## src/rtl/uart_arb_pkg.sv

```systemverilog
// Shared types and defaults for the UART transmit arbiter.
package uart_arb_pkg;

  typedef enum logic [1:0] {
    ST_IDLE      = 2'd0,
    ST_SEND      = 2'd1,
    ST_WAIT_BUSY = 2'd2,
    ST_WAIT_DONE = 2'd3
  } arb_state_e;

  localparam int          DEF_NREQ     = 4;
  localparam int          DEF_MAX_PKT  = 16;
  localparam int          DEF_HOLD_TO  = 64;
  localparam logic [15:0] DEF_BAUD_DIV = 16'd434;

  // Next requester index after v, wrapping at n.
  function automatic logic [2:0] wrap_inc(input logic [2:0] v, input int n);
    if (int'(v) >= n - 1) return 3'd0;
    return v + 3'd1;
  endfunction

endpackage

```

## src/rtl/rr_pick.sv

```systemverilog
// Combinational round-robin picker: first set request at or after rr_ptr, wrapping.
module rr_pick
  import uart_arb_pkg::*;
#(
  parameter int NREQ = DEF_NREQ
) (
  input  logic [NREQ-1:0] req,
  input  logic [2:0]      rr_ptr,
  output logic            found,
  output logic [2:0]      index
);

  logic [7:0]      req_ext;
  logic [2:0]      cand [NREQ];
  logic [NREQ-1:0] hit;

  always_comb begin
    req_ext             = '0;
    req_ext[NREQ-1:0]   = req;
  end

  // cand[k] is the k-th index visited starting from rr_ptr.
  for (genvar gi = 0; gi < NREQ; gi++) begin : g_cand
    logic [3:0] sum;
    assign sum       = {1'b0, rr_ptr} + 4'(gi);
    assign cand[gi]  = (sum >= 4'(NREQ)) ? 3'(sum - 4'(NREQ)) : sum[2:0];
    assign hit[gi]   = req_ext[cand[gi]];
  end

  always_comb begin
    found = 1'b0;
    index = 3'd0;
    for (int k = NREQ - 1; k >= 0; k--) begin
      if (hit[k]) begin
        found = 1'b1;
        index = cand[k];
      end
    end
  end

endmodule

```

## src/rtl/uart_tx_arbiter.sv

```systemverilog
// Round-robin arbiter granting one requester at a time a packet-locked path to a UART.
module uart_tx_arbiter
  import uart_arb_pkg::*;
#(
  parameter int          NREQ     = DEF_NREQ,
  parameter logic [15:0] BAUD_DIV = DEF_BAUD_DIV,
  parameter int          MAX_PKT  = DEF_MAX_PKT,
  parameter int          HOLD_TO  = DEF_HOLD_TO
) (
  input  logic              clk,
  input  logic              resetn,
  input  logic [NREQ-1:0]   req_valid,
  input  logic [8*NREQ-1:0] req_data,
  input  logic [NREQ-1:0]   req_last,
  output logic [NREQ-1:0]   req_ready,
  output logic              grant_valid,
  output logic [2:0]        grant_id,
  output logic              pkt_abort,
  output logic [7:0]        uart_tx_reg,
  output logic              uart_tx_on,
  input  logic              uart_tx_busy,
  output logic [7:0]        uart_baud_regl,
  output logic [7:0]        uart_baud_regh
);

  localparam int BCW = $clog2(MAX_PKT + 1);
  localparam int HCW = $clog2(HOLD_TO + 1);

  arb_state_e     state_q, state_d;
  logic           grant_valid_q, grant_valid_d;
  logic [2:0]     grant_id_q, grant_id_d;
  logic [2:0]     rr_ptr_q, rr_ptr_d;
  logic [BCW-1:0] byte_cnt_q, byte_cnt_d;
  logic [HCW-1:0] hold_cnt_q, hold_cnt_d;
  logic           last_q, last_d;
  logic [7:0]     tx_reg_q, tx_reg_d;
  logic           tx_on_q, tx_on_d;
  logic           abort_q, abort_d;

  logic [7:0]  valid_ext;
  logic [7:0]  last_ext;
  logic [63:0] data_ext;
  logic        cur_valid;
  logic        cur_last;
  logic [7:0]  cur_data;
  logic        pick_found;
  logic [2:0]  pick_idx;
  logic        release_now;

  always_comb begin
    valid_ext                 = '0;
    last_ext                  = '0;
    data_ext                  = '0;
    valid_ext[NREQ-1:0]       = req_valid;
    last_ext[NREQ-1:0]        = req_last;
    data_ext[8*NREQ-1:0]      = req_data;
  end

  assign cur_valid = valid_ext[grant_id_q];
  assign cur_last  = last_ext[grant_id_q];
  assign cur_data  = data_ext[{grant_id_q, 3'b000} +: 8];

  rr_pick #(
    .NREQ (NREQ)
  ) u_pick (
    .req    (req_valid),
    .rr_ptr (rr_ptr_q),
    .found  (pick_found),
    .index  (pick_idx)
  );

  always_comb begin
    state_d       = state_q;
    grant_valid_d = grant_valid_q;
    grant_id_d    = grant_id_q;
    rr_ptr_d      = rr_ptr_q;
    byte_cnt_d    = byte_cnt_q;
    hold_cnt_d    = hold_cnt_q;
    last_d        = last_q;
    tx_reg_d      = tx_reg_q;
    tx_on_d       = 1'b0;
    abort_d       = 1'b0;
    release_now   = 1'b0;

    case (state_q)
      ST_IDLE: begin
        if (pick_found) begin
          grant_valid_d = 1'b1;
          grant_id_d    = pick_idx;
          byte_cnt_d    = '0;
          hold_cnt_d    = '0;
          state_d       = ST_SEND;
        end
      end
      ST_SEND: begin
        if (cur_valid) begin
          tx_reg_d   = cur_data;
          last_d     = cur_last;
          tx_on_d    = 1'b1;
          hold_cnt_d = '0;
          if (byte_cnt_q != BCW'(MAX_PKT)) byte_cnt_d = byte_cnt_q + BCW'(1);
          state_d    = ST_WAIT_BUSY;
        end else if (hold_cnt_q >= HCW'(HOLD_TO - 1)) begin
          // This idle cycle brings the hold count to HOLD_TO: give up the packet.
          hold_cnt_d  = HCW'(HOLD_TO);
          abort_d     = 1'b1;
          release_now = 1'b1;
        end else begin
          hold_cnt_d = hold_cnt_q + HCW'(1);
        end
      end
      ST_WAIT_BUSY: begin
        if (uart_tx_busy) state_d = ST_WAIT_DONE;
      end
      ST_WAIT_DONE: begin
        if (!uart_tx_busy) begin
          if (last_q || (byte_cnt_q == BCW'(MAX_PKT))) release_now = 1'b1;
          else                                          state_d     = ST_SEND;
        end
      end
      default: state_d = ST_IDLE;
    endcase

    // Releasing always passes through IDLE, so a new grant waits one cycle.
    if (release_now) begin
      state_d       = ST_IDLE;
      grant_valid_d = 1'b0;
      rr_ptr_d      = wrap_inc(grant_id_q, NREQ);
    end
  end

  always_ff @(posedge clk or negedge resetn) begin
    if (!resetn) begin
      state_q       <= ST_IDLE;
      grant_valid_q <= 1'b0;
      grant_id_q    <= 3'd0;
      rr_ptr_q      <= 3'd0;
      byte_cnt_q    <= '0;
      hold_cnt_q    <= '0;
      last_q        <= 1'b0;
      tx_reg_q      <= 8'h00;
      tx_on_q       <= 1'b0;
      abort_q       <= 1'b0;
    end else begin
      state_q       <= state_d;
      grant_valid_q <= grant_valid_d;
      grant_id_q    <= grant_id_d;
      rr_ptr_q      <= rr_ptr_d;
      byte_cnt_q    <= byte_cnt_d;
      hold_cnt_q    <= hold_cnt_d;
      last_q        <= last_d;
      tx_reg_q      <= tx_reg_d;
      tx_on_q       <= tx_on_d;
      abort_q       <= abort_d;
    end
  end

  for (genvar gi = 0; gi < NREQ; gi++) begin : g_ready
    assign req_ready[gi] = (state_q == ST_SEND) && (grant_id_q == 3'(gi));
  end

  assign grant_valid    = grant_valid_q;
  assign grant_id       = grant_id_q;
  assign pkt_abort      = abort_q;
  assign uart_tx_reg    = tx_reg_q;
  assign uart_tx_on     = tx_on_q;
  assign uart_baud_regl = BAUD_DIV[7:0];
  assign uart_baud_regh = BAUD_DIV[15:8];

endmodule

```

## config.mk

```make
export PLATFORM = ihp-sg13g2
export DESIGN_NAME = uart_tx_arbiter
export DESIGN_NICKNAME = d
export VERILOG_FILES = /design/src/rtl/uart_arb_pkg.sv /design/src/rtl/rr_pick.sv /design/src/rtl/uart_tx_arbiter.sv
export SDC_FILE = /design/constraint.sdc
export NUM_CORES = 1
export LEC_CHECK = 0
export BUFFER_PORTS_ARGS = -buffer_cell sg13g2_buf_2
export CAP_MARGIN = 10
export CORE_UTILIZATION = 46
export CTS_CLUSTER_DIAMETER = 120
export DETAILED_ROUTE_END_ITERATION = 8
export PLACE_DENSITY_LB_ADDON = 0.05
export SYNTH_ARGS = -nofsm -noshare
export SYNTH_HDL_FRONTEND = slang
export SYNTH_HIERARCHICAL = 1
export SYNTH_SLANG_ARGS = --single-unit
```

## constraint.sdc

```tcl
create_clock -name clk -period 1.34 [get_ports clk]
set_input_delay 0.067 -clock clk [delete_from_list [all_inputs] [get_ports clk]]
set_output_delay 0.067 -clock clk [all_outputs]
set_load 0.01 [all_outputs]
```

# == Word level (Yosys, flattened, before mapping) ==
# Index checks and enable logic that the tools add are counted.
# op_classes
order_cmp,11
n_reduce_logical,16
n_addsub,10
mux,54
n_eq_ne,16
shifts,1
# ops
operator,n
indexed part select 64 x 7 -> 8 bit,1
2-to-1 mux 3 bit,10
2-to-1 mux 1 bit,22
2-to-1 mux 7 bit,3
"< comparator 3 x 4 -> 1 bit, second input constant",5
binary-select mux 1 bit (select 3 bit),6
2-to-1 mux 5 bit,3
"inequality test 3 bit, second input constant",5
case mux 7 bit (2 select lines),1
"greater-or-equal comparator 4 x 3 -> 1 bit, second input constant",3
2-to-1 mux 2 bit,6
"subtractor 3 bit, second input constant",4
case mux 5 bit (2 select lines),1
"adder 3 x 2 -> 4 bit, second input constant",2
case mux 2 bit (4 select lines),1
AND reduction 2 bit,4
"adder 7 x 1 -> 7 bit, second input constant",1
"greater-or-equal comparator 7 x 6 -> 1 bit, second input constant",1
"equality test 3 x 2 -> 1 bit, second input constant",2
"inequality test 2 bit, second input constant",3
nonzero test 2 bit,3
"adder 5 x 1 -> 5 bit, second input constant",1
"equality test 5 bit, second input constant",1
"inequality test 5 bit, second input constant",1
other kinds (14),18
# totals
in_bits,43
register_bits,32
wordCells,118

# == Longest topological paths before layout ==
# Gate-level depths: netlist (run 1).
# depth
depth_word,12
mapped_depth,10
mapped_depth_nobuf,9

# == Modules after synthesis ==
# Netlist (run 1), hierarchy kept.
# by_module_without_submodules
module,area_per_inst_um2,instances,cells_each
uart_tx_arbiter,3169.8,1,170
rr_pick,382.8,1,40

# == Worst setup path after synthesis (run 1) ==
# No wires, ideal clock.
# synth_path
path_type,reg2reg
start,reg rr_ptr_q[0]
end,reg byte_cnt_q[4]
period_less_slack_ns,1.263
arrival_ns,1.140
path_stages_with_launch,10
path_slack_ns,0.077
path_buffers,2
cell_sequence,dfrbpq_1 buf_8 mux2_1 a221oi_1 nand2_1 o21ai_1 buf_1 nor4_1 xnor2_1 nor2_1
# synth_via
elab_chain_len,11
# synth_rtl
element,line,source
"start, declared",uart_tx_arbiter.sv:32,"logic [2:0] rr_ptr_q, rr_ptr_d;"
"start signal, assigned",uart_tx_arbiter.sv:148,rr_ptr_q <= rr_ptr_d;
adder 3 x 2 -> 4 bit,rr_pick.sv:25,"assign sum = {1'b0, rr_ptr} + 4'(gi);"
greater-or-equal comparator 4 x 3 -> 1 bit / subtractor 3 bit (equally long branches),rr_pick.sv:26,assign cand[gi] = (sum >= 4'(NREQ)) ? 3'(sum - 4'(NREQ)) : sum[2:0];
2-to-1 mux 3 bit,rr_pick.sv:26,
binary-select mux 1 bit (select 3 bit),rr_pick.sv:27,assign hit[gi] = req_ext[cand[gi]];
2-to-1 mux 1 bit (implied by the code),rr_pick.sv:27,
2-to-1 mux 1 bit (3 in a row),rr_pick.sv:34,if (hit[k]) begin
2-to-1 mux 1 bit *,rr_pick.sv:34,
named net pick_found,uart_tx_arbiter.sv:46,logic pick_found;
inequality test 2 bit (no line) *,n/a,
AND reduction 4 bit (no line) *,n/a,
"end signal, assigned",uart_tx_arbiter.sv:149,byte_cnt_q <= byte_cnt_d;
"end, declared",uart_tx_arbiter.sv:33,"logic [BCW-1:0] byte_cnt_q, byte_cnt_d;"
# Mark *: on every way through the listed nets, which the timed path passes. The rest lies on a longest branch. The select of a mux whose other input is x is not followed.
# A chain may end at the register's enable or synchronous reset.

# == Final worst setup path (run 1) ==
# layout_path
start,reg rr_ptr_q[0]
end,reg hold_cnt_q[4]
# layout_via
elab_chain_len,11
# layout_rtl
element,line,source
adder 3 x 2 -> 4 bit,rr_pick.sv:25,
greater-or-equal comparator 4 x 3 -> 1 bit / subtractor 3 bit (equally long branches),rr_pick.sv:26,
2-to-1 mux 3 bit,rr_pick.sv:26,
binary-select mux 1 bit (select 3 bit),rr_pick.sv:27,
2-to-1 mux 1 bit (implied by the code),rr_pick.sv:27,
2-to-1 mux 1 bit (3 in a row),rr_pick.sv:34,
2-to-1 mux 1 bit *,rr_pick.sv:34,
named net pick_found,uart_tx_arbiter.sv:46,
inequality test 2 bit (no line) *,n/a,
AND reduction 2 bit (no line) *,n/a,
"end signal, assigned",uart_tx_arbiter.sv:150,hold_cnt_q <= hold_cnt_d;
"end, declared",uart_tx_arbiter.sv:34,"logic [HCW-1:0] hold_cnt_q, hold_cnt_d;"
# Marked as above.

==> summary.md, run 1 <==
| Metric | Value |
|---|---|
| Status | `completed` |
| Max-cap check violation count | `0` |
| Fillers | `402` |
| Worst skew pair latency | `0.22 ns` |
| Final Non-Filler Cells | `295` |
| WL final | `7.33 mm` |
| Nets | `339` |
| Total GRT Usage | `0.0680` |
| Peak supply drop | `4.59 mV` |
| Final period util | `0.926` |
| Number of I/O port buffers | `60` |
| Placed cells | `285` |
| Crit path DAT | `1.35 ns` |
| Well tap count | `0` |
| Hold Crit Depth | `3` |
| Syn Inst Count | `210` |
| Multi-input logic area | `0.00172 mm²` |
| Startpoint types | `flop` |
| Top cell family by delay on the critical path | `compound AO/OA/AOI/OAI gates` |
| Max_slew headroom | `0.887` |
| Fmax | `806 MHz` |
| Required time of the worst setup path | `1.45 ns` |
| CTS root buffer | `buf_4` |
| Drc violations | `0` |
| Vias in the first global route | `1720` |
| Setup Buffers After CTS | `0` |
| Fin Setup TNS | `0 ns` |
| CTS clk-pin slew, worst paths | `0.04 ns` |
| Clock skew | `0.00477 ns` |
| 1st-iter DRT viols | `65` |
| Power per cell area | `895 mW/mm²` |
| Hold EP | `state_q[0]` |
| Starting density of the core | `0.489` |
| Syn_area_per_cell | `16.9 µm²` |
| Detailed Routing Iterations Pass 1 | `4` |
| RR Endpoint | `hold_cnt_q[4]` |
| Reg2Reg Setup Slack | `0.1 ns` |
| Post-synthesis register bit count | `31` |
| Dpl hpwl | `6.02 mm` |
| R2R Path Start | `rr_ptr_q[0]` |
| CTS hold repair buffers | `0` |
| Worst Path Max Fanout | `8` |
| Antenna violations before repair | `0` |
| Area delta synth->final | `21.9%` |
| Total CTS buffers | `9` |
| CTS tree | `done` |
| Slew of the pin with the lowest slew margin | `0.283 ns` |
| Final Critical Period | `1.24 ns` |
| RSZ-0062 raised after global routing | `no` |
| Static leakage | `205 nW` |
| Crit-path max cell delay | `0.21 ns` |
| Die Y | `123 µm` |
| Die Wd | `123 µm` |
| Die area | `0.0151 mm²` |
| Worst Hold Class | `in2reg` |
| DRT antenna net count | `0` |
| Fin. max-slew vios | `0` |
| Share of cells above drive strength 1 | `0.268` |
| DR WL/cell | `24.9 µm` |
| Ant diodes | `0` |
| Yosys Warn Count | `4` |
| Hold Vio Cnt, Final | `0` |
| Max-fanout violation count | `0` |
| GPL Wtd Cong | `0.534` |
| Resize count post-CTS | `0` |
| Via count | `1659` |
| I/O pin total | `77` |
| Setup crit end kind | `flop` |
| Max reg flops | `8` |
| Final setup viols | `0` |
| Register area | `0.00152 mm²` |
| Reg2Reg Depth | `8` |
| Yosys cell types | `30` |
| Clock sink count | `31` |
| Core area | `0.00726 mm²` |
| Seq/Total Area, Yosys | `0.427` |
| Vias per Instance | `5.62` |
| Slowest CP cell | `dfrbpq_2` |
| Largest net degree at the start of global routing | `9` |
| Crit-path cells | `mux2_1, a221oi_1, nand2_1, o21ai_1, buf_2, or3_1, a21oi_1, a21o_1` |
| Grt ovf | `0` |
| Synthesized area | `0.00355 mm²` |
| Number of core rows | `22` |
| Type of the worst setup path | `reg2reg` |
| First-pass GRT wire length | `11.4 mm` |
| CTS H-Tree Depth | `3` |
| Clk buf depth | `2` |
| WP buf/inv | `1` |
| Startpoint of the worst hold path | `uart_tx_busy` |
-- through the flow --
stage	cell area (µm²)	hold slack, ns	power, W	util	setup WS, ns
finish	4330	0.0623	0.00388	0.596	0.0990
global route	4330	0.0517	0.00411	0.596	0.00402
CTS	4330	0.0560	0.00389	0.596	0.0664
detailed placement	4190	0.285	0.00342	0.577	0.0869
global placement	4190	0.281	0.00342	0.577	0.113
floorplan	3710	0.164	0.00297	-	0.0775
-- power by group --
group,internal (W),total [W],switching [W]
Clock,0.000247,0.000461,0.000214
Sequential,0.00169,0.00184,0.000158
Combinational,0.000850,0.00157,0.000721
Total,0.00278,0.00388,0.00109
-- Yosys cell counts --
| library cell | instances | area, µm² |
|---|---|---|
| a21o_1 | 5 | 63.5 |
| a21oi_1 | 11 | 99.8 |
| a221oi_1 | 4 | 58.1 |
| a22oi_1 | 2 | 21.7 |
| and2_1 | 3 | 27.2 |
| and3_1 | 3 | 38.1 |
| buf_1 | 21 | 152 |
| buf_2 | 2 | 18.1 |
| buf_4 | 1 | 14.5 |
| buf_8 | 2 | 47.2 |
| dfrbpq_1 | 31 | 1520 |
| inv_1 | 11 | 59.9 |
| mux2_1 | 16 | 290 |
| mux4_1 | 9 | 343 |
| nand2_1 | 15 | 109 |
| nand2b_1 | 6 | 54.4 |
| nand2b_2 | 1 | 14.5 |
| nand3_1 | 2 | 18.1 |
| nand3b_1 | 1 | 12.7 |
| nor2_1 | 13 | 94.3 |
| nor2b_1 | 9 | 81.6 |
| nor2b_2 | 2 | 25.4 |
| nor3_1 | 11 | 99.8 |
| nor4_1 | 4 | 43.5 |
| o21ai_1 | 16 | 145 |
| or2_1 | 1 | 9.07 |
| or3_1 | 1 | 12.7 |
| tiehi | 1 | 7.26 |
| tielo | 2 | 14.5 |
| xnor2_1 | 4 | 58.1 |
-- worst reg2reg max path, delay by kind of cell (launching register included) --
kind,cells,stage delay (ns)
AOI/OAI and AO/OA,4,0.40
muxes,1,0.17
buffers and inverters,1,0.14
and+or+nand+nor,2,0.21
DFF,1,0.21
-- worst max path at each step --
stage / from / endpoint / slack [ns] / cells after the start
6_report: rr_ptr_q[0] / hold_cnt_q[4] / 0.1 / 8
5_1_grt: rr_ptr_q[0] / byte_cnt_q[4] / 0.004 / 8
2_1_floorplan: rr_ptr_q[0] / byte_cnt_q[4] / 0.08 / 9
3_5_place_dp: rr_ptr_q[0] / hold_cnt_q[4] / 0.09 / 8
4_1_cts: rr_ptr_q[0] / hold_cnt_q[0] / 0.07 / 8
3_3_place_gp: rr_ptr_q[0] / hold_cnt_q[4] / 0.11 / 8
-- layer usage --
layer   track usage  wire [µm]
Metal4            0        131
Metal3       0.0958       3020
Metal2        0.188       4180
Metal5            0          0
-- final cells by class --
class                   count  area share
multi-input cells         139       0.397
inverters                  11      0.0138
clock inverters             1     0.00126
tie cells                  24      0.0402
flip-flops and latches     31       0.351
clock buffers               9      0.0302
repair buffers             80       0.166
-- kinds of logic (layout without fill, tap and decap cells) --
group	count (synthesis)	after routing	synth area share
other	3	24	0.00613
flip-flops	31	31	0.427
multiplexers	25	25	0.178
buffers and inverters	37	101	0.0822
AND/OR/NAND/NOR	72	72	0.180
XOR/XNOR	4	4	0.0163
AO/OA/AOI/OAI	38	38	0.109
-- cells in the final DEF, fill, tap and decap left out, drive strengths merged --
master,count
nor2,13
mux4,9
xnor2,4
a221oi,4
nor4,4
tiehi,5
nand2,15
inv,12
a22oi,2
buf,89
nor2b,11
and2,3
or3,1
tielo,19
a21o,5
a21oi,11
nand3b,1
and3,3
dfrbpq,31
nand2b,7
mux2,16
o21ai,16
nor3,11
or2,1
nand3,2
No activity file was read; power rests on OpenSTA's default activity.
==> run 2, diff against run 1 <==
--- a/config.mk
+++ b/config.mk
@@ -10,6 +10,7 @@
 export CORE_UTILIZATION = 46
 export CTS_CLUSTER_DIAMETER = 120
 export DETAILED_ROUTE_END_ITERATION = 8
+export GPL_ROUTABILITY_DRIVEN = 0
 export PLACE_DENSITY_LB_ADDON = 0.05
 export SYNTH_ARGS = -nofsm -noshare
 export SYNTH_HDL_FRONTEND = slang
==> constraint.sdc (replaced) <==
create_clock -name clk -period 1.34 [get_ports clk]
set_input_delay 0.134 -clock clk [delete_from_list [all_inputs] [get_ports clk]]
set_output_delay 0.134 -clock clk [all_outputs]
set_load 0.01 [all_outputs]
==> run 2 against run 1 <==
  * Maximum frequency shrank 1.7%
  * Critical path depth unchanged
  * Non-clock buffer count rose by 7
  * Critical path type unchanged
  * Critical endpoint unchanged
  * Highest routed layer unchanged
==> summary.md, run 2 (synthesis results as in run 1) <==
| Metric | Value |
|---|---|
| DR WL/cell | `24.4 µm` |
| Reg2Reg Setup Slack | `0.08 ns` |
| Die Wd | `123 µm` |
| Via count | `1661` |
| Fin Setup TNS | `0 ns` |
| Crit path from | `rr_ptr_q[0]` |
| Static leakage | `200 nW` |
| Clk buf depth | `2` |
| Worst Hold Class | `in2reg` |
| Area delta synth->final | `22.9%` |
| Startpoint of the worst hold path | `uart_tx_busy` |
| Final period util | `0.942` |
| Final Critical Period | `1.26 ns` |
| Slew of the pin with the lowest slew margin | `0.280 ns` |
| CTS H-Tree Depth | `3` |
| Final setup viols | `0` |
| Dpl hpwl | `6.09 mm` |
| RSZ-0062 raised after global routing | `no` |
| CTS clk-pin slew, worst paths | `0.04 ns` |
| Grt ovf | `0` |
| Fmax | `792 MHz` |
| Worst Path Max Fanout | `7` |
| Largest net degree at the start of global routing | `9` |
| Crit-path max cell delay | `0.21 ns` |
| Slowest CP cell | `dfrbpq_2` |
| Detailed Routing Iterations Pass 1 | `4` |
| Crit path DAT | `1.37 ns` |
| Power per cell area | `889 mW/mm²` |
| Metal3 routed WL | `2.97 mm` |
| First-pass GRT wire length | `11.5 mm` |
| Setup crit end kind | `flop` |
| 1st-iter DRT viols | `73` |
| Peak supply drop | `6.25 mV` |
| Well tap count | `0` |
| Most frequent cells in the layout | `61 x buf_2, 30 x dfrbpq_1, 25 x buf_1` |
| Number of core rows | `22` |
| Hold Vio Cnt, Final | `0` |
| Required time of the worst setup path | `1.44 ns` |
| Clock sink count | `31` |
| Max-cap check violation count | `0` |
| Commonest non-fill, non-tap cell in the layout | `buf_2` |
| Worst skew pair latency | `0.22 ns` |
| Clock skew | `0.00212 ns` |
| Total GRT Usage | `0.0683` |
| Share of cells above drive strength 1 | `0.252` |
| Number of I/O port buffers | `60` |
| Placed cell area | `0.00418 mm²` |
| Type of the worst setup path | `reg2reg` |
| WL final | `7.38 mm` |
| CTS root buffer | `buf_4` |
| Max reg flops | `8` |
| DRT antenna net count | `0` |
| R2R Path Start | `rr_ptr_q[0]` |
| Max_slew headroom | `0.888` |
| Total CTS buffers | `9` |
| WL Metal2 | `4.28 mm` |
| I/O pin total | `77` |
| Crit-path cells | `mux2_1, a221oi_1, nand2_1, o21ai_1, buf_4, or3_1, a21oi_1, a21o_1` |
| Drc violations | `0` |
| Vias per Instance | `5.50` |
| Status | `completed` |
| Post-Layout Inst Area | `0.00437 mm²` |
| Die Y | `123 µm` |
| CTS tree | `done` |
| Pwr Total | `0.00388 W` |
| Starting density of the core | `0.489` |
| Antenna violations before repair | `0` |
| Fin. max-slew vios | `0` |
| Core area | `0.00726 mm²` |
| Startpoint types | `flop` |
| Max-fanout violation count | `0` |
| Ant diodes | `0` |
| DR WL Metal4 | `129 µm` |
| Die area | `0.0151 mm²` |
| Nets | `346` |
| Vias in the first global route | `1747` |
-- run 2: changes by cell type in the layout (fill, tap and decap cells not counted) --
cell     change
buf_2        -3
buf_8        -1
a21oi_2      +1
a21oi_1      -1
buf_1       +11
-- run 2: final cells by class --
| type | count | area, µm² |
|---|---|---|
| Tie cell | 24 | 174 |
| Timing Repair Buffer | 87 | 749 |
| Clock inverter | 1 | 5.44 |
| Sequential cell | 31 | 1520 |
| Fill cell | 414 | 2900 |
| Multi-Input combinational cell | 139 | 1730 |
| Inverter | 11 | 59.9 |
| Clock buffer | 9 | 131 |
-- run 2: worst paths after layout --
kind / end / cells past startpoint
worst max-delay path: hold_cnt_q[4] / 8
min in group asynchronous: rr_ptr_q[1] / 1
worst min register to register: grant_valid / 2
worst min-delay path: state_q[0] / 3
max in group asynchronous: state_q[1] / 2
worst max register to register: hold_cnt_q[4] / 8
-- run 2: per-layer routing --
metal / share of wire / global-route usage / vias up
Metal5: 0 / 0 / -
Metal4: 0.017 / 0.00154 / 0
Metal3: 0.40 / 0.102 / 26
Metal2: 0.58 / 0.180 / 719
Metal1: - / - / 916
-- run 2: where the power goes --
part,total [W],internal [W],switching [W]
sequential,0.00185,0.00169,0.000164
clock,0.000452,0.000247,0.000205
combinational,0.00158,0.000852,0.000728
-- run 2: repair_timing --
action / in CTS / in global routing
pin swaps: 0 / 3
hold buffers: 0 / 0
gates resized for setup: 1 / 4
setup buffers: 0 / 4
setup endpoints to repair: 1 / 7
-- run 2: worst max-delay path, delay by kind of cell (launching register included) --
kind | cells | cell delay [ns]
AO/OA/AOI/OAI | 4 | 0.44
buffers and inverters | 1 | 0.14
flip-flops | 1 | 0.21
multiplexers | 1 | 0.17
AND/OR/NAND/NOR | 2 | 0.19
-- run 2: per-stage QoR --
step	setup slack [ns]	utilization	instances	hold WS (ns)
2_1_floorplan	0.0775	-	231	0.231
3_3_place_gp	0.0315	0.576	288	0.298
3_5_place_dp	-0.00768	0.576	288	0.298
4_1_cts	0.0424	0.595	298	0.125
5_1_grt	0.00506	0.601	302	0.117
6_report	0.0777	0.601	302	0.136
